===== src/rtl/elapsed_timer_mmss.sv =====
// MM:SS up-counting elapsed timer: four cascaded BCD digits stepped by a 1 Hz tick, start/stop/clear control,
// limit match. All outputs registered, one-edge latency; no backpressure, commands are level-sampled every clock.
module elapsed_timer_mmss (
  input  logic        clock,
  input  logic        reset,
  input  logic        tick,
  input  logic        start,
  input  logic        stop,
  input  logic        clear,
  input  logic [15:0] limit_bcd,
  output logic [15:0] time_bcd,
  output logic        running,
  output logic        done,
  output logic        wrap
);

  typedef enum logic [1:0] {IDLE, RUNNING, PAUSED, DONE} state_t;

  state_t      state, state_nxt;
  logic [15:0] limit_q, limit_nxt;
  logic [15:0] count_nxt, inc_val;
  logic        inc_wrap, done_nxt, wrap_nxt, limit_ok;

  // Compares use >= so a digit can never step past its modulus.
  always_comb begin
    inc_val  = time_bcd;
    inc_wrap = 1'b0;
    if (time_bcd[3:0] >= 4'd9) begin
      inc_val[3:0] = 4'd0;
      if (time_bcd[7:4] >= 4'd5) begin
        inc_val[7:4] = 4'd0;
        if (time_bcd[11:8] >= 4'd9) begin
          inc_val[11:8] = 4'd0;
          if (time_bcd[15:12] >= 4'd5) begin
            inc_val[15:12] = 4'd0;
            inc_wrap       = 1'b1;
          end else begin
            inc_val[15:12] = time_bcd[15:12] + 4'd1;
          end
        end else begin
          inc_val[11:8] = time_bcd[11:8] + 4'd1;
        end
      end else begin
        inc_val[7:4] = time_bcd[7:4] + 4'd1;
      end
    end else begin
      inc_val[3:0] = time_bcd[3:0] + 4'd1;
    end
  end

  // A zero or non-BCD limit disables matching entirely.
  assign limit_ok = (limit_q != 16'h0000) &&
                    (limit_q[15:12] <= 4'd5) && (limit_q[11:8] <= 4'd9) &&
                    (limit_q[7:4]   <= 4'd5) && (limit_q[3:0]  <= 4'd9);

  always_comb begin
    state_nxt = state;
    count_nxt = time_bcd;
    limit_nxt = limit_q;
    done_nxt  = 1'b0;
    wrap_nxt  = 1'b0;
    if (clear) begin
      state_nxt = IDLE;
      count_nxt = 16'h0000;
    end else if (stop) begin
      if (state == RUNNING) state_nxt = PAUSED;
    end else if (start && (state == IDLE || state == PAUSED)) begin
      state_nxt = RUNNING;
      if (state == IDLE) limit_nxt = limit_bcd;
    end else if (tick && state == RUNNING) begin
      count_nxt = inc_val;
      wrap_nxt  = inc_wrap;
      if (limit_ok && inc_val == limit_q) begin
        state_nxt = DONE;
        done_nxt  = 1'b1;
      end
    end
  end

  always_ff @(posedge clock or negedge reset) begin
    if (!reset) begin
      state    <= IDLE;
      limit_q  <= 16'h0000;
      time_bcd <= 16'h0000;
      running  <= 1'b0;
      done     <= 1'b0;
      wrap     <= 1'b0;
    end else begin
      state    <= state_nxt;
      limit_q  <= limit_nxt;
      time_bcd <= count_nxt;
      running  <= (state_nxt == RUNNING);
      done     <= done_nxt;
      wrap     <= wrap_nxt;
    end
  end

endmodule


===== config.mk =====
export PLATFORM = ihp-sg13g2
export DESIGN_NAME = elapsed_timer_mmss
export DESIGN_NICKNAME = d
export VERILOG_FILES = /design/src/rtl/elapsed_timer_mmss.sv
export SDC_FILE = /design/constraint.sdc
export NUM_CORES = 1
export LEC_CHECK = 0
export ABC_CLOCK_PERIOD_IN_PS = 1400
export BUFFER_PORTS_ARGS = -buffer_cell sg13g2_buf_2
export CORE_MARGIN = 30
export CORE_UTILIZATION = 52
export DETAILED_ROUTE_END_ITERATION = 10
export PLACE_DENSITY = 0.82
export RECOVER_POWER = 50
export SYNTH_ARGS = -nofsm -noshare
export SYNTH_HDL_FRONTEND = slang
export SYNTH_SLANG_ARGS = --single-unit

===== constraint.sdc =====
create_clock -name clock -period 1.4 [get_ports clock]
set_input_delay 0.42 -clock clock [delete_from_list [all_inputs] [get_ports clock]]
set_output_delay 0.42 -clock clock [all_outputs]
set_load 0.01 [all_outputs]

===== ihp-sg13g2_excerpts/config.mk =====
# Some lines of ihp-sg13g2/config.mk
# A value set with ?= is a default, which the design's own settings replace.
export DONT_USE_CELLS += \
sg13g2_lgcp_1 \
sg13g2_sighold \
sg13g2_slgcp_1 \
sg13g2_dfrbp_2
export IO_PLACER_V ?= Metal2
export IO_PLACER_H ?= Metal3
export MIN_ROUTING_LAYER    ?= Metal2
export MAX_ROUTING_LAYER    ?= Metal5

===== ihp-sg13g2_excerpts/tech.lef =====
# Some lines of ihp-sg13g2/lef/sg13g2_tech.lef
LAYER Metal1
  TYPE ROUTING ;
  DIRECTION HORIZONTAL ;
  PITCH 0.42 ;
  WIDTH 0.16 ;
END Metal1
LAYER Metal2
  TYPE ROUTING ;
  DIRECTION VERTICAL ;
  PITCH 0.48 ;
  WIDTH 0.20 ;
END Metal2
LAYER Metal3
  TYPE ROUTING ;
  DIRECTION HORIZONTAL ;
  PITCH 0.42 ;
  WIDTH 0.20 ;
END Metal3
LAYER Metal4
  TYPE ROUTING ;
  DIRECTION VERTICAL ;
  PITCH 0.48 ;
  WIDTH 0.20 ;
END Metal4
LAYER Metal5
  TYPE ROUTING ;
  DIRECTION HORIZONTAL ;
  PITCH 0.42 ;
  WIDTH 0.20 ;
END Metal5
# Some lines of ihp-sg13g2/lef/sg13g2_stdcell.lef
SITE CoreSite
  CLASS CORE ;
  SIZE 0.48 BY 3.78 ;
END CoreSite

===== ihp-sg13g2_excerpts/setRC.tcl =====
# Some lines of ihp-sg13g2/setRC.tcl
# Resistance in kohm and capacitance in pF, per um of wire. Final timing uses extracted values instead.
set_layer_rc -layer Metal2 -resistance 2.53519E-03 -capacitance 1.69121E-04
set_layer_rc -layer Metal3 -resistance 1.54329E-03 -capacitance 1.82832E-04
set_layer_rc -layer Metal4 -resistance 6.31424E-04 -capacitance 1.66454E-04
set_layer_rc -layer Metal5 -resistance 6.84051E-04 -capacitance 8.57431E-05
set_wire_rc -signal -resistance 2.07259E-03 -capacitance 1.73072E-04
set_wire_rc -clock -resistance 2.48603E-03 -capacitance 1.44812E-04

===== ihp-sg13g2_excerpts/cells.lib =====
/* Parts of the Liberty data used for synthesis and timing (excerpt, values as in the source). It
   holds, for a selection of cell families, the type with the most instances after synthesis of the
   first run. It also covers part of the worst setup path after layout of the first run. Delay
   tables are given for some arcs of that path, cut to the rows and columns near its slews and
   loads. Of an arc's conditions, only those that set its delay on the path are kept. Everything
   else is left out. */
/* ihp-sg13g2/lib/sg13g2_stdcell_typ_1p20V_25C.lib */
library (sg13g2_stdcell_typ_1p20V_25C) {
  delay_model : table_lookup;
  capacitive_load_unit (1,pf);
  leakage_power_unit : "1pW";
  time_unit : "1ns";
  voltage_unit : "1V";
  input_threshold_pct_fall : 50;
  input_threshold_pct_rise : 50;
  nom_temperature : 25;
  nom_voltage : 1.2;
  output_threshold_pct_fall : 50;
  output_threshold_pct_rise : 50;
  slew_lower_threshold_pct_fall : 20;
  slew_lower_threshold_pct_rise : 20;
  slew_upper_threshold_pct_fall : 80;
  slew_upper_threshold_pct_rise : 80;
  operating_conditions (sg13g2_stdcell_typ_1p20V_25C) {
    process : 1;
    temperature : 25;
    voltage : 1.2;
  }
  lu_table_template (TIMING_DELAY_7x7ds1) {
    variable_1 : input_net_transition;
    variable_2 : total_output_net_capacitance;
  }
  cell (sg13g2_a21o_1) {
    area : 12.7008;
    pin (X) {
      direction : "output";
      function : "((A1*A2)+B1)";
      timing () {
        related_pin : "A1";
        timing_sense : positive_unate;
        timing_type : combinational;
        when : "!B1";
        cell_fall (TIMING_DELAY_7x7ds1) {
          index_1 ("0.0186, 0.0966, 0.174");
          index_2 ("0.001, 0.0234, 0.039");
          values ( \
            "0.0920313, 0.15567, 0.191379", \
            "0.121914, 0.18623, 0.222115", \
            "0.142003, 0.208081, 0.244239" \
          );
        }
      }
    }
    pin (A1) {
      direction : "input";
      capacitance : 0.00271758;
      rise_capacitance : 0.00270998;
      fall_capacitance : 0.00272519;
    }
    pin (A2) {
      direction : "input";
      capacitance : 0.00280734;
      rise_capacitance : 0.00285139;
      fall_capacitance : 0.00276328;
    }
    pin (B1) {
      direction : "input";
      capacitance : 0.00263163;
      rise_capacitance : 0.00269596;
      fall_capacitance : 0.00256731;
    }
  }
  cell (sg13g2_a21oi_1) {
    area : 9.072;
    cell_leakage_power : 114.477;
    pin (Y) {
      direction : "output";
      function : "!((A1*A2)+B1)";
    }
    pin (A1) {
      direction : "input";
      capacitance : 0.00301392;
      rise_capacitance : 0.00298592;
      fall_capacitance : 0.00304192;
    }
    pin (A2) {
      direction : "input";
      capacitance : 0.00304949;
      rise_capacitance : 0.00309582;
      fall_capacitance : 0.00300316;
    }
    pin (B1) {
      direction : "input";
      capacitance : 0.00287829;
      rise_capacitance : 0.0029488;
      fall_capacitance : 0.00280779;
    }
  }
  cell (sg13g2_and3_1) {
    area : 12.7008;
    pin (X) {
      direction : "output";
      function : "(A*B*C)";
      timing () {
        related_pin : "A";
        timing_sense : positive_unate;
        timing_type : combinational;
        cell_rise (TIMING_DELAY_7x7ds1) {
          index_1 ("0.0186, 0.0966");
          index_2 ("0.001, 0.0234, 0.039");
          values ( \
            "0.0899004, 0.165508, 0.209471", \
            "0.1217, 0.197818, 0.242069" \
          );
        }
      }
    }
    pin (A) {
      direction : "input";
      capacitance : 0.00253572;
      rise_capacitance : 0.0025286;
      fall_capacitance : 0.00254283;
    }
    pin (B) {
      direction : "input";
      capacitance : 0.00251441;
      rise_capacitance : 0.00255653;
      fall_capacitance : 0.00247229;
    }
    pin (C) {
      direction : "input";
      capacitance : 0.00252248;
      rise_capacitance : 0.00257661;
      fall_capacitance : 0.00246835;
    }
  }
  cell (sg13g2_dfrbpq_1) {
    area : 48.9888;
    cell_leakage_power : 510.516;
    pin (Q) {
      direction : "output";
      function : "IQ";
    }
    pin (CLK) {
      direction : "input";
      capacitance : 0.00276968;
      rise_capacitance : 0.00296935;
      fall_capacitance : 0.00253673;
    }
    pin (D) {
      direction : "input";
      capacitance : 0.00141962;
      rise_capacitance : 0.00140953;
      fall_capacitance : 0.00142972;
    }
    pin (RESET_B) {
      direction : "input";
      capacitance : 0.00508666;
      rise_capacitance : 0.00509659;
      fall_capacitance : 0.00507838;
    }
    ff (IQ,IQN) {
      clear : "RESET_B'";
      clocked_on : "CLK";
      next_state : "D";
    }
  }
  cell (sg13g2_dfrbpq_2) {
    area : 50.8032;
    pin (Q) {
      direction : "output";
      function : "IQ";
      timing () {
        related_pin : "CLK";
        timing_sense : non_unate;
        timing_type : rising_edge;
        cell_rise (TIMING_DELAY_7x7ds1) {
          index_1 ("0.0186, 0.0966");
          index_2 ("0.001, 0.0468");
          values ( \
            "0.167479, 0.239245", \
            "0.205028, 0.276785" \
          );
        }
      }
    }
    pin (CLK) {
      direction : "input";
      capacitance : 0.00277906;
      rise_capacitance : 0.00297907;
      fall_capacitance : 0.00254571;
    }
    pin (D) {
      direction : "input";
      capacitance : 0.00142328;
      rise_capacitance : 0.00141333;
      fall_capacitance : 0.00143324;
    }
    pin (RESET_B) {
      direction : "input";
      capacitance : 0.00513072;
      rise_capacitance : 0.00514108;
      fall_capacitance : 0.00512209;
    }
    ff (IQ,IQN) {
      clear : "RESET_B'";
      clocked_on : "CLK";
      next_state : "D";
    }
  }
  cell (sg13g2_mux2_1) {
    area : 18.144;
    cell_leakage_power : 246.339;
    pin (X) {
      direction : "output";
      function : "(!S*A0)+(S*A1)";
    }
    pin (A0) {
      direction : "input";
      capacitance : 0.00278055;
      rise_capacitance : 0.00282301;
      fall_capacitance : 0.00273808;
    }
    pin (A1) {
      direction : "input";
      capacitance : 0.00288461;
      rise_capacitance : 0.0029269;
      fall_capacitance : 0.00284232;
    }
    pin (S) {
      direction : "input";
      capacitance : 0.00505031;
      rise_capacitance : 0.00509659;
      fall_capacitance : 0.00500403;
    }
  }
  cell (sg13g2_nand2b_2) {
    area : 14.5152;
    pin (Y) {
      direction : "output";
      function : "!(!A_N*B)";
      timing () {
        related_pin : "A_N";
        timing_sense : positive_unate;
        timing_type : combinational;
        cell_fall (TIMING_DELAY_7x7ds1) {
          index_1 ("0.0966, 0.174");
          index_2 ("0.001, 0.0468");
          values ( \
            "0.122387, 0.226631", \
            "0.148539, 0.254066" \
          );
        }
      }
    }
    pin (A_N) {
      direction : "input";
      capacitance : 0.00219968;
      rise_capacitance : 0.00223209;
      fall_capacitance : 0.00216728;
    }
    pin (B) {
      direction : "input";
      capacitance : 0.00561566;
      rise_capacitance : 0.00570838;
      fall_capacitance : 0.00552294;
    }
  }
  cell (sg13g2_o21ai_1) {
    area : 9.072;
    cell_leakage_power : 126.64;
    pin (Y) {
      direction : "output";
      function : "!((A1+A2)*B1)";
    }
    pin (A1) {
      direction : "input";
      capacitance : 0.00337155;
      rise_capacitance : 0.00346418;
      fall_capacitance : 0.00327892;
    }
    pin (A2) {
      direction : "input";
      capacitance : 0.0033406;
      rise_capacitance : 0.00352754;
      fall_capacitance : 0.00315366;
    }
    pin (B1) {
      direction : "input";
      capacitance : 0.00320963;
      rise_capacitance : 0.00329962;
      fall_capacitance : 0.00311964;
    }
  }
}

# --- Word level (Yosys, flattened, before mapping) ---
# Cells that the tools add are included.
word_totals:
  register_bits: 37
  latch_bits: 0
  ram_bits: 0
  mem_bits_ro: 0
  inputBits: 22
  out_inout_bits: 19
  wordCells: 69
  mem_count: 0
classes:
  n_addsub: 4
  n_mul: 0
  div: 0
  order_cmp: 8
  n_eq_ne: 6
  n_shift: 0
  n_mux: 30
  n_bitwise: 2
  n_reduce_logical: 13
ops:
  columns: ["operator", "count"]
  rows:
  - ["$mux W16", 4]
  - ["$mux W4", 5]
  - ["$add A4 B1 Y4 const B", 4]
  - ["$eq A16 B16 Y1", 1]
  - ["$reduce_bool A16 Y1", 1]
  - ["$mux W1", 13]
  - ["$mux W12", 1]
  - ["$mux W2", 6]
  - ["$ge A4 B3 Y1 const B", 2]
  - ["$ge A4 B4 Y1 const B", 2]
  - ["$le A4 B3 Y1 const B", 2]
  - ["$le A4 B4 Y1 const B", 2]
  - ["$mux W8", 1]
  - ["$logic_and A1 B1 Y1", 7]
  - ["$eq A2 B1 Y1 const B", 2]
  - ["$reduce_and A4 Y1", 1]
  - ["$reduce_and A3 Y1", 1]
  - ["$eq A2 B2 Y1 const B", 1]
  - ["$logic_not A2 Y1", 1]
  - ["$ne A2 B1 Y1 const B", 1]
  - ["$ne A2 B2 Y1 const B", 1]
  - ["$not A1 Y1", 2]
  - ["$reduce_bool A2 Y1", 1]
  - ["$logic_or A1 B1 Y1", 1]

# --- Logic depth before layout (Yosys ltp) ---
# Gate-level depths: netlist of the first run.
logic_depth:
  depth_word: 13
  mapped_depth: 11
  ltp_nobuf: 8

# --- Least setup slack after synthesis of the first run ---
# Ideal clock, no wire load.
synth_path:
  path_kind: "reg2reg"
  startpoint: "register time_bcd[0]"
  endpoint: "register running"
  setup_ns: 0.119
  arrival_ns: 1.471
  t_required_ns: 1.281
  path_slack_ns: -0.189
  stages_incl_launch_ff: 11
  path_buffers: 2
  synth_period_minus_slack_ns: 1.589
  path_cell_list: "dfrbpq_1 > inv_1 > a221oi_1 > buf_4 > and2_1 > buf_2 > mux2_1 > nor4_2 > nand4_1 > nand2b_1 > a21o_1"
synth_via:
  elab_chain_cells: 10
  elab_cells_between_ends: 12
  classes_between: "1 x add/sub; 1 x order compare; 2 x eq/ne; 7 x mux; 1 x reduce/logical"
synth_rtl:
  columns: ["element", "line_no", "rtl"]
  rows:
  - ["start, declared", "11", "output logic [15:0] time_bcd,"]
  - ["start signal, assigned", "91", "time_bcd <= count_nxt;"]
  - ["$add A4 B1 Y4 or $ge A4 B4 Y1 (tied branches)", "47, 28", null]
  - ["$mux W4 or $mux W12 (tied branches)", "28", "if (time_bcd[3:0] >= 4'd9) begin"]
  - ["$eq A16 B16 Y1 (*)", "73", "if (limit_ok && inc_val == limit_q) begin"]
  - ["$logic_and A1 B1 Y1 (*)", "73", null]
  - ["$mux W2 (*)", "73", null]
  - ["$mux W2 (*)", "70", "end else if (tick && state == RUNNING) begin"]
  - ["$mux W2 (*)", "67", "end else if (start && (state == IDLE || state == PAUSED)) begin"]
  - ["$mux W2 (*)", "65", "end else if (stop) begin"]
  - ["$mux W2 (*)", "62", "if (clear) begin"]
  - ["$eq A2 B1 Y1 (*)", "92", "running <= (state_nxt == RUNNING);"]
  - ["end signal, assigned", "92", null]
  - ["end, declared", "12", "output logic running,"]
# Every way passes the cells marked *; elsewhere a longest branch is shown, timed or not.
# A chain may end at the register's enable or synchronous reset.

# --- Final worst setup path of the first run ---
layout_path:
  startpoint: "register time_bcd[4]"
  endpoint: "register running"
layout_via:
  elab_chain_cells: 11
  elab_cells_between_ends: 13
  classes_between: "1 x add/sub; 1 x order compare; 2 x eq/ne; 8 x mux; 1 x reduce/logical"
layout_rtl:
  columns: ["element", "line_no", "rtl"]
  rows:
  - ["$add A4 B1 Y4 or $ge A4 B3 Y1 (tied branches)", "44, 30", null]
  - ["$mux W4 or $mux W8 (tied branches)", "30", "if (time_bcd[7:4] >= 4'd5) begin"]
  - ["$mux W12 (*)", "28", null]
  - ["$eq A16 B16 Y1 (*)", "73", null]
  - ["$logic_and A1 B1 Y1 (*)", "73", null]
  - ["$mux W2 (*)", "73", null]
  - ["$mux W2 (*)", "70", null]
  - ["$mux W2 (*)", "67", null]
  - ["$mux W2 (*)", "65", null]
  - ["$mux W2 (*)", "62", null]
  - ["$eq A2 B1 Y1 (*)", "92", null]
# Marked as above.

# --- The excerpt's cells in the synthesized netlist of the first run ---
synth_cells_by_type:
  columns: ["lib_cell", "count", "total_area_um2"]
  rows:
  - ["dfrbpq_1", 37, 1812.6]
  - ["o21ai_1", 24, 217.7]
  - ["mux2_1", 23, 417.3]
  - ["a21oi_1", 20, 181.4]
  - ["a21o_1", 8, 101.6]
  - ["and3_1", 6, 76.2]
  - ["types not in the excerpt (27)", 175, 1710.6]
  - ["total", 293, 4517.5]

# --- Slew, load and delay along the final worst setup path of the first run ---
# Extracted parasitics: loads include the wires, and delays are computed at the effective capacitance, not at the whole load.
layout_launch:
  path_kind: "reg2reg"
  launch_clk_at_ns: 0.2254
layout_path_arcs:
  columns: ["lib_cell", "arc", "edge_in_out", "wire_delay_in_ns", "in_slew_ns", "fanout", "load_cap_pF", "arc_delay_ns", "out_arrival_ns"]
  rows:
  - ["dfrbpq_2", "CLK->Q", "rise->rise", 0.0000, 0.0371, 2, 0.0064, 0.1848, 0.4102]
  - ["o21ai_1", "A1->Y", "rise->fall", 0.0000, 0.0286, 1, 0.0046, 0.0652, 0.4754]
  - ["a221oi_1", "B1->Y", "fall->rise", 0.0000, 0.0465, 1, 0.0106, 0.1913, 0.6667]
  - ["buf_8", "A->X", "rise->rise", 0.0001, 0.1928, 8, 0.0547, 0.1441, 0.8109]
  - ["and3_1", "A->X", "rise->rise", 0.0010, 0.0458, 1, 0.0056, 0.1167, 0.9286]
  - ["mux2_1", "S->X", "rise->fall", 0.0000, 0.0435, 2, 0.0101, 0.1761, 1.1048]
  - ["nor4_2", "C->Y", "fall->rise", 0.0001, 0.0542, 1, 0.0048, 0.1254, 1.2302]
  - ["nand4_1", "C->Y", "rise->fall", 0.0000, 0.1053, 1, 0.0058, 0.1462, 1.3765]
  - ["nand2b_2", "A_N->Y", "fall->fall", 0.0001, 0.1057, 2, 0.0134, 0.1535, 1.5301]
  - ["a21o_1", "A1->X", "fall->fall", 0.0002, 0.0680, 1, 0.0047, 0.1216, 1.6520]
layout_path_end:
  arrival_ns: 1.6520
  t_required_ns: 1.5188
  path_slack_ns: -0.1332

==> flow_summary.json, run 1 <==
{
  "status": "finished, violations left",
  "failed_checks": "negative setup slack",
  "rr_startpoint": "time_bcd[4]$_DFFE_PN0P_",
  "drc_errors": 0,
  "synth_most_common_cell": "dfrbpq_1",
  "maxCapViolations": 0,
  "fin_area_sq_um": 5744,
  "crit_start": "time_bcd[4]$_DFFE_PN0P_",
  "synth_nets": 315,
  "nets": 452,
  "synth_warnings": 1,
  "antenna_cells": 0,
  "grt.metal4_usage": 0.0007656,
  "area_growth_pct": 27.15,
  "synth_xor_area_frac": 0.02570,
  "cts_buffer_depth": 2,
  "setup_viol": 3,
  "timing.final.hold_violations": 0,
  "period_share": 1.095,
  "leakagePower_nw": 195.5,
  "layout_setup_ws_ps": -133.3,
  "ys_ff_latch": 37,
  "ys.flop_type": "dfrbpq_1",
  "p_per_area_nw_per_um2": 450.3,
  "start_util": 0.5376,
  "synthCells": 293,
  "slowest_delay_ps": 190,
  "crit_path_end_kind": "flip-flop",
  "place.gp.congestion": 0.5066,
  "hp-class": "reg2reg",
  "cts_tree": "done",
  "maxSlewHeadroom": 0.9122,
  "slowest_stage": "a221oi_1",
  "synth.area.mux_share": 0.09238,
  "path_cells": "o21ai_1 -> a221oi_1 -> buf_8 -> and3_1 -> mux2_1 -> nor4_2 -> nand4_1 -> nand2b_2 -> a21o_1",
  "numPortBuffers": 40,
  "core_sq_um": 8404,
  "fmax_mhz": 652.2,
  "syn_area_sq_um": 4518,
  "clkTransAtPathRegs_ps": 40,
  "antenna_left": 0,
  "hpwl_um": 8408,
  "wl_um": 10260,
  "ys_seq_area_frac": 0.4012,
  "first_pass_iters": 4,
  "die-area_sq_um": 23470,
  "synth_common_cells": "dfrbpq_1 (37), o21ai_1 (24), mux2_1 (23), a21oi_1 (20), nor2_1 (20)",
  "nWellTaps": 0,
  "tns_ps": -342.9,
  "post_dp_cell_area_sq_um": 5472,
  "grt_max_degree": 9,
  "ys_top_cells_by_area": "dfrbpq_1 (40%), mux2_1 (9.2%), o21ai_1 (4.8%)",
  "ios": 41,
  "fin_util": 0.6835,
  "cts_buffers": 9,
  "grt_pass1_vias": 2473,
  "power_mw": 2.587,
  "worstSetupPathType": "reg2reg",
  "gr-total-overflow": 0,
  "metal2_usage": 0.1525,
  "cp.arrival_ps": 1650,
  "avgSynthCellArea_sq_um": 15.42,
  "grtUsageTotal": 0.05905,
  "finClkSkew_ps": 7.098,
  "grtUsagemetal3": 0.09005,
  "synth_compound_area_frac": 0.1421,
  "die_w_um": 153.2,
  "timing.hold.ws_ps": 332.3,
  "htreeDepth": 3,
  "rsz0062_at_grt": "yes",
  "hold_buffers": 0,
  "min_from": "time_bcd[15]$_DFFE_PN0P_",
  "dr_wl_metal4_um": 460,
  "drv_fanout": 0,
  "final-max-slew-violation-count": 0,
  "wl_per_cell_um": 23.59,
  "yosysTopAreaCell": "dfrbpq_1",
  "tightest_slew_ps": 220.3,
  "grt_pass1_wl_um": 15800,
  "clock_latency_ps": 230,
  "yosys.area_share.simple": 0.2803,
  "layout-drive-gt1-share": 0.1655,
  "start_kind": "flip-flop",
  "wl_metal3_um": 4285,
  "period_needed_ps": 1533,
  "gr-max-usage-layer": "Metal2",
  "num_vias": 2559,
  "drt_iter0_markers": 204,
  "metal2Wirelength_um": 5514,
  "irDropWorstVdd_mv": 5.249,
  "via_per_inst": 5.883,
  "synth_top_area_frac": 0.4012,
  "die_h_um": 153.2,
  "std_cell_rows": 24,
  "grt_antenna_before_repair": 0,
  "synth.distinct_cells": 33,
  "required_ps": 1520,
  "cp_max_fo": 8,
  "cts_sinks": 37,
  "cts-root-buf": "buf_4",
  "synth_comb_area_leader": "simple AND/OR/NAND/NOR gates"
}
==> per-layer routing <==
metal,vias to the layer above,part of all wire
Metal1,1361,-
Metal2,1120,0.54
Metal3,78,0.42
Metal4,0,0.045
Metal5,-,0
==> metrics by stage <==
stage | std cells | setup WS [ps]
after detailed placement | 415 | -170.9
after floorplan | 293 | -63.39
after CTS | 434 | -129.5
after global routing | 435 | -219.3
final | 435 | -133.3
after global placement | 415 | -83.55
==> placed cells by master (no fill, tap or decap), types with 9 or more instances in the layout <==
master / Yosys / routed
dfrbpq_1: 37 / 33
a21oi_1: 20 / 20
buf_2: 2 / 41
nor3_1: 10 / 10
inv_1: 12 / 14
nor2_1: 20 / 19
mux2_1: 23 / 23
buf_4: 4 / 10
nand2b_1: 17 / 16
nor2b_1: 11 / 11
o21ai_1: 24 / 24
buf_1: 6 / 100
nand2_1: 17 / 16
a22oi_1: 9 / 9
nand3_1: 11 / 11
==> logic make-up after synthesis <==
kind of cell    Yosys count
simple gates            133
compound gates           64
mux                      23
buf+inv                  28
xor+xnor                  8
flops                    37
==> what timing repair did <==
item / 4_1_cts / 5_1_grt
gates resized for setup: 3 / 8
pin swaps: 8 / 9
setup endpoints to repair: 3 / 6
setup buffers: 3 / 1
==> sequential cells by signal, indices dropped and copies added, names as in the netlist <==
signal / flops
running: 1
done: 1
limit_q: 16
wrap: 1
time_bcd: 16
state: 2
==> power by group <==
group / total (mW) / switching, mW / internal, mW
Clock: 0.518 / 0.244 / 0.273
Sequential: 1.63 / 0.0633 / 1.57
Combinational: 0.437 / 0.217 / 0.220
Total: 2.59 / 0.525 / 2.06
==> path summary, 6_finish.rpt <==
kind                                            end  slack [ps]  cells past startpoint
max in group asynchronous  time_bcd[11]$_DFFE_PN0P_         600                      2
min reg2reg                time_bcd[15]$_DFFE_PN0P_         330                      2
max reg2reg                       running$_DFF_PN0_        -130                      9
min in group asynchronous   time_bcd[0]$_DFFE_PN0P_         520                      1
min                        time_bcd[15]$_DFFE_PN0P_         330                      2
max                               running$_DFF_PN0_        -130                      9
==> final cells by class <==
cell class / instances / area, sq um
Clock inverter: 3 / 16.33
Fill cell: 435 / 2660
Clock buffer: 13 / 159.7
Inverter: 13 / 74.39
Multi-Input combinational cell: 228 / 2498
Sequential cell: 37 / 1820
Timing Repair Buffer: 141 / 1176
==> critical path, delay by kind of cell, from the launching register on <==
family | cells | cell delay [ps]
AO/OA/AOI/OAI | 3 | 380
multiplexers | 1 | 180
AND/OR/NAND/NOR | 4 | 550
flip-flops | 1 | 180
buffers and inverters | 1 | 140
No activity file was read; power rests on OpenSTA's default activity.
==> inputs of run 2 (changes only) <==
Settings changed: SETUP_SLACK_MARGIN from default to 0.05.
==> flow_summary.json, run 2 (same netlist as run 1, synthesis figures left out) <==
{
  "status": "finished, violations left",
  "failed_checks": "negative setup slack",
  "grt_max_degree": 9,
  "maxSlewHeadroom": 0.8992,
  "tns_ps": -354.3,
  "clock_latency_ps": 230,
  "start_kind": "flip-flop",
  "final-max-slew-violation-count": 0,
  "layout_setup_ws_ps": -127.7,
  "sw_frac_of_total": 0.2055,
  "p_per_area_nw_per_um2": 453.7,
  "nets": 450,
  "power_mw": 2.592,
  "period_share": 1.091,
  "first_pass_iters": 4,
  "tightest_slew_ps": 252.7,
  "leakagePower_nw": 201.9,
  "setup_viol": 3,
  "fin_cells": 433,
  "area_growth_pct": 26.43,
  "dr_wl_metal4_um": 555,
  "fillers": 419,
  "cp.arrival_ps": 1650,
  "via_per_inst": 6.000,
  "ios": 41,
  "finClkSkew_ps": 8.883,
  "period_needed_ps": 1528,
  "irDropWorstVdd_mv": 7.600,
  "cp_max_fo": 7,
  "clkTransAtPathRegs_ps": 50,
  "antenna_left": 0,
  "final_common_cell": "buf_1",
  "metal2Wirelength_um": 5555,
  "gr-total-overflow": 0,
  "place.gp.congestion": 0.5056,
  "final_cell_mix": "buf_1 (98), buf_2 (41), dfrbpq_1 (33), o21ai_1 (24), mux2_1 (23)",
  "wl_per_cell_um": 24.00,
  "wl_metal3_um": 4280,
  "cts_tree": "done",
  "grt_antenna_before_repair": 0,
  "grtUsageTotal": 0.06034,
  "dpl.cell_count": 413,
  "post_dp_cell_area_sq_um": 5458,
  "die_h_um": 153.2,
  "nWellTaps": 0,
  "timing.final.hold_violations": 0,
  "die-area_sq_um": 23470,
  "slowest_delay_ps": 190,
  "die_w_um": 153.2,
  "antenna_cells": 0,
  "switching_power_mw": 0.5326,
  "wl_um": 10390,
  "fmax_mhz": 654.6,
  "hpwl_um": 8346,
  "reg.largest.list": "limit_q: 16 flops, time_bcd: 16 flops, state: 2 flops",
  "core_sq_um": 8404,
  "numPortBuffers": 40,
  "cts-root-buf": "buf_4",
  "highest_layer": "Metal4",
  "cts_buffers": 9,
  "layout-drive-gt1-share": 0.1594,
  "cts_sinks": 37,
  "internal-power_mw": 2.059,
  "drv_fanout": 0,
  "clock_power_share": 0.202,
  "required_ps": 1520,
  "path_cells": "o21ai_1 -> a221oi_1 -> buf_8 -> and2_2 -> mux2_1 -> nor4_2 -> nand4_1 -> nand2b_2 -> a21o_1",
  "std_cell_rows": 24,
  "seq_power_share": 0.631,
  "fin_area_sq_um": 5712,
  "slowest_stage": "dfrbpq_2",
  "hp-class": "reg2reg",
  "worstSetupPathType": "reg2reg",
  "drt_iter0_markers": 222,
  "crit_path_end_kind": "flip-flop",
  "start_util": 0.5376,
  "cts_buffer_depth": 2,
  "maxCapViolations": 0,
  "p_comb_frac": 0.168,
  "grt_pass1_wl_um": 16290,
  "htreeDepth": 3,
  "hold_buffers": 0,
  "num_vias": 2598,
  "drc_errors": 0,
  "rsz0062_at_grt": "yes",
  "grt_pass1_vias": 2540
}
run 2: cell count changes in the layout (fill, tap and decap cells not counted):
cell	previous run	this run
buf_1	100	98
and2_1	5	4
and2_2	0	1
inv_1	14	15
inv_2	2	1
nand2_1	16	17
nand2_2	1	0
nor2_1	19	20
nor2_2	1	0
nor4_1	6	7
nor4_2	5	4
run 2: path summary, 6_finish.rpt:
path / cells after the start / from / endpoint / slack [ps]
max in group asynchronous: 2 / reset / time_bcd[1]$_DFFE_PN0P_ / 580
hold / removal: 1 / limit_q[1]$_DFFE_PN0P_ / limit_q[1]$_DFFE_PN0P_ / 340
min in group asynchronous: 1 / reset / limit_q[15]$_DFFE_PN0P_ / 530
hold reg to reg: 1 / limit_q[1]$_DFFE_PN0P_ / limit_q[1]$_DFFE_PN0P_ / 340
setup reg to reg: 9 / time_bcd[4]$_DFFE_PN0P_ / running$_DFF_PN0_ / -130
setup / recovery: 9 / time_bcd[4]$_DFFE_PN0P_ / running$_DFF_PN0_ / -130
run 2: critical path, delay by kind of cell, from the launching register on:
| family | cells | cell delay (ps) |
|---|---|---|
| multiplexers | 1 | 190 |
| flip-flops | 1 | 190 |
| AO/OA/AOI/OAI | 3 | 370 |
| buffers and inverters | 1 | 140 |
| AND/OR/NAND/NOR | 4 | 530 |
run 2: metrics by stage:
step	worst slack, ps	hold WS (ps)	utilization
5_1_grt	-233.5	341.3	0.6796
4_1_cts	-123.6	342.0	0.6747
3_3_place_gp	-84.78	317.6	0.6494
2_1_floorplan	-63.39	299.1	-
6_report	-127.7	338.5	0.6796
3_5_place_dp	-133.1	328.7	0.6494
run 2: power groups by stage:
stage                     registers, mW  clock network, mW  logic [mW]
after floorplan                    1.65                  0       0.234
after global placement             1.65                  0       0.403
after detailed placement           1.65                  0       0.418
after CTS                          1.63              0.535       0.425
after global routing               1.64              0.576       0.472
final                              1.63              0.523       0.434
run 2: cell type report:
type                    instances  area [sq um]  share of cell area
inverters                      13         72.58             0.01271
multi-input cells             228          2482              0.4346
clock buffers                  13         159.7             0.02795
repair buffers                139          1161              0.2033
clock inverters                 3         16.33            0.002859
flip-flops and latches         37          1820              0.3186
run 2: routing by layer:
| layer | GRT usage | vias to the layer above |
|---|---|---|
| Metal1 | - | 1352 |
| Metal2 | 0.1571 | 1139 |
| Metal3 | 0.09034 | 107 |
| Metal4 | 0.001722 | 0 |
| Metal5 | 0 | - |
run 2: timing repair:
item,in CTS,in global routing
gates resized for setup,2,5
hold endpoints to repair,0,0
setup buffers,2,2
pin swaps,4,0
endpoints found under the setup margin,3,9
==> inputs of run 3 (changes only) <==
Settings changed: ABC_AREA from default to 1, CORE_MARGIN 30 to default, CORE_UTILIZATION 52 to 51, PLACE_DENSITY 0.82 to 0.81, SKIP_CTS_REPAIR_TIMING from default to 1.
==> flow_summary.json, run 3 <==
{
  "status": "finished, violations left",
  "failed_checks": "negative setup slack",
  "drt_iter0_markers": 121,
  "drv_fanout": 0,
  "nets": 440,
  "avgSynthCellArea_sq_um": 13.30,
  "maxCapViolations": 0,
  "p_per_area_nw_per_um2": 462.0,
  "syn_area_sq_um": 4044,
  "wl_um": 8180,
  "hpwl_um": 6550,
  "ys_seq_area_frac": 0.4482,
  "grt_max_degree": 9,
  "synth.distinct_cells": 26,
  "area_growth_pct": 27.05,
  "antenna_left": 0,
  "yosys.area_share.simple": 0.3544,
  "tightest_slew_ps": 225.8,
  "synth_compound_area_frac": 0.09690,
  "synth_nets": 326,
  "timing.final.hold_violations": 0,
  "hp-class": "reg2reg",
  "worstSetupPathType": "reg2reg",
  "final_cell_mix": "buf_1 (71), nand2_1 (60), inv_1 (42), buf_2 (39)",
  "ys_ff_latch": 37,
  "cts_tree": "done",
  "synth_top_area_frac": 0.4482,
  "numPortBuffers": 40,
  "period_needed_ps": 1502,
  "finClkSkew_ps": 11.06,
  "num_vias": 2322,
  "via_per_inst": 5.489,
  "reg.largest.list": "limit_q: 16 flops, time_bcd: 16 flops, state: 2 flops",
  "layout_setup_ws_ps": -101.9,
  "irDropWorstVdd_mv": 6.068,
  "synth_xor_area_frac": 0.01795,
  "layout-drive-gt1-share": 0.2057,
  "wl_per_cell_um": 19.34,
  "synth_most_common_cell": "nand2_1",
  "clkTransAtPathRegs_ps": 40,
  "ys_top_cells_by_area": "dfrbpq_1 (45%), nand2_1 (12%), nor2_1 (6.5%)",
  "gr-total-overflow": 0,
  "die_h_um": 124.1,
  "setup_viol": 3,
  "htreeDepth": 3,
  "first_pass_iters": 5,
  "die_w_um": 124.1,
  "metal2Wirelength_um": 4197,
  "synth_warnings": 1,
  "nWellTaps": 0,
  "final-max-slew-violation-count": 0,
  "cp.arrival_ps": 1620,
  "synth_comb_area_leader": "simple AND/OR/NAND/NOR gates",
  "required_ps": 1510,
  "dr_wl_metal4_um": 304,
  "clock_latency_ps": 240,
  "pre_cts_ws_ps": -79.41,
  "ios": 41,
  "place.gp.congestion": 0.4890,
  "maxSlewHeadroom": 0.9099,
  "period_share": 1.073,
  "drc_errors": 0,
  "leakagePower_nw": 186.8,
  "die-area_sq_um": 15390,
  "wl_metal3_um": 3665,
  "core_sq_um": 7679,
  "grt_pass1_vias": 2291,
  "std_cell_rows": 23,
  "grt_pass1_wl_um": 13180,
  "fin_area_sq_um": 5138,
  "cp_max_fo": 6,
  "cts_sinks": 37,
  "cts_buffer_depth": 2,
  "whs_path_depth": 2,
  "yosysTopAreaCell": "dfrbpq_1",
  "grtUsageTotal": 0.07485,
  "synthCells": 304,
  "fin_util": 0.6692,
  "cts-root-buf": "buf_4",
  "start_util": 0.5267,
  "timing.hold.ws_ps": 324.9,
  "crit_path_end_kind": "flip-flop",
  "cts_buffers": 9,
  "synth.area.mux_share": 0.008973,
  "reg2reg_depth": 18,
  "fmax_mhz": 665.8,
  "ys.flop_type": "dfrbpq_1",
  "post_dp_cell_area_sq_um": 4861,
  "start_kind": "flip-flop",
  "antenna_cells": 0,
  "rsz0062_at_grt": "yes",
  "grt_antenna_before_repair": 0,
  "final_common_cell": "buf_1",
  "synth_common_cells": "nand2_1 (67), inv_1 (39), dfrbpq_1 (37), nor2_1 (36), nand3_1 (22)"
}
[run 3: cells by family after synthesis]
kind of cell / Yosys count
flip-flops: 37
AND/OR/NAND/NOR: 171
XOR/XNOR: 5
buffers and inverters: 47
AO/OA/AOI/OAI: 42
multiplexers: 2
[run 3: final timing paths]
| kind | from | end | slack [ps] |
|---|---|---|---|
| worst max-delay path | time_bcd[0]$_DFFE_PN0P_ | running$_DFF_PN0_ | -100 |
| worst min-delay path | time_bcd[14]$_DFFE_PN0P_ | time_bcd[14]$_DFFE_PN0P_ | 320 |
| worst max register to register | time_bcd[0]$_DFFE_PN0P_ | running$_DFF_PN0_ | -100 |
| worst min register to register | time_bcd[14]$_DFFE_PN0P_ | time_bcd[14]$_DFFE_PN0P_ | 320 |
| max in group asynchronous | reset | limit_q[10]$_DFFE_PN0P_ | 620 |
| min in group asynchronous | reset | limit_q[15]$_DFFE_PN0P_ | 490 |
[run 3: per-layer routing]
metal   global-route usage  up-vias  part of all wire
Metal1                   -     1253                 -
Metal2              0.1873     1014              0.51
Metal3              0.1205       51              0.45
Metal4                   0        4             0.037
Metal5                   0        -            0.0016
[run 3: where the power goes]
| group | total [mW] | switching [mW] | internal (mW) |
|---|---|---|---|
| sequential | 1.57 | 0.0481 | 1.52 |
| combinational | 0.272 | 0.160 | 0.112 |
| clock | 0.532 | 0.258 | 0.274 |
| total | 2.37 | 0.466 | 1.91 |
[run 3: metrics by stage]
stage | setup TNS [ps] | power, mW | std cells
after floorplan | 0 | 1.736 | 304
after CTS | -237.2 | 2.374 | 418
after detailed placement | -196.1 | 1.848 | 402
after global placement | -139.9 | 1.838 | 402
final | -232.3 | 2.374 | 423
after global routing | -676.2 | 2.476 | 423
[run 3: worst max-delay path: stages (launching register included)]
cell and delay (ps):
dfrbpq_2 200, nor2_2 60, nand2_2 50, nand2_2 60, nor2_2 140, buf_1 100
o21ai_1 80, nand2_2 60, nand2_1 50, nand2_1 50, nand2_1 90, nor2_2 110
nand2_2 60, nor2_2 50, nand3_1 70, nand2_1 50, nand2_2 50, nand2_2 40
nor2b_2 30
[run 3: final cells by class]
class | count | area [sq um]
clock inverter | 3 | 16.33
inverter | 40 | 230.4
multi-input combinational | 220 | 2003
fill | 394 | 2540
sequential | 37 | 1822
timing repair buffer | 110 | 907.2
clock buffer | 13 | 159.7
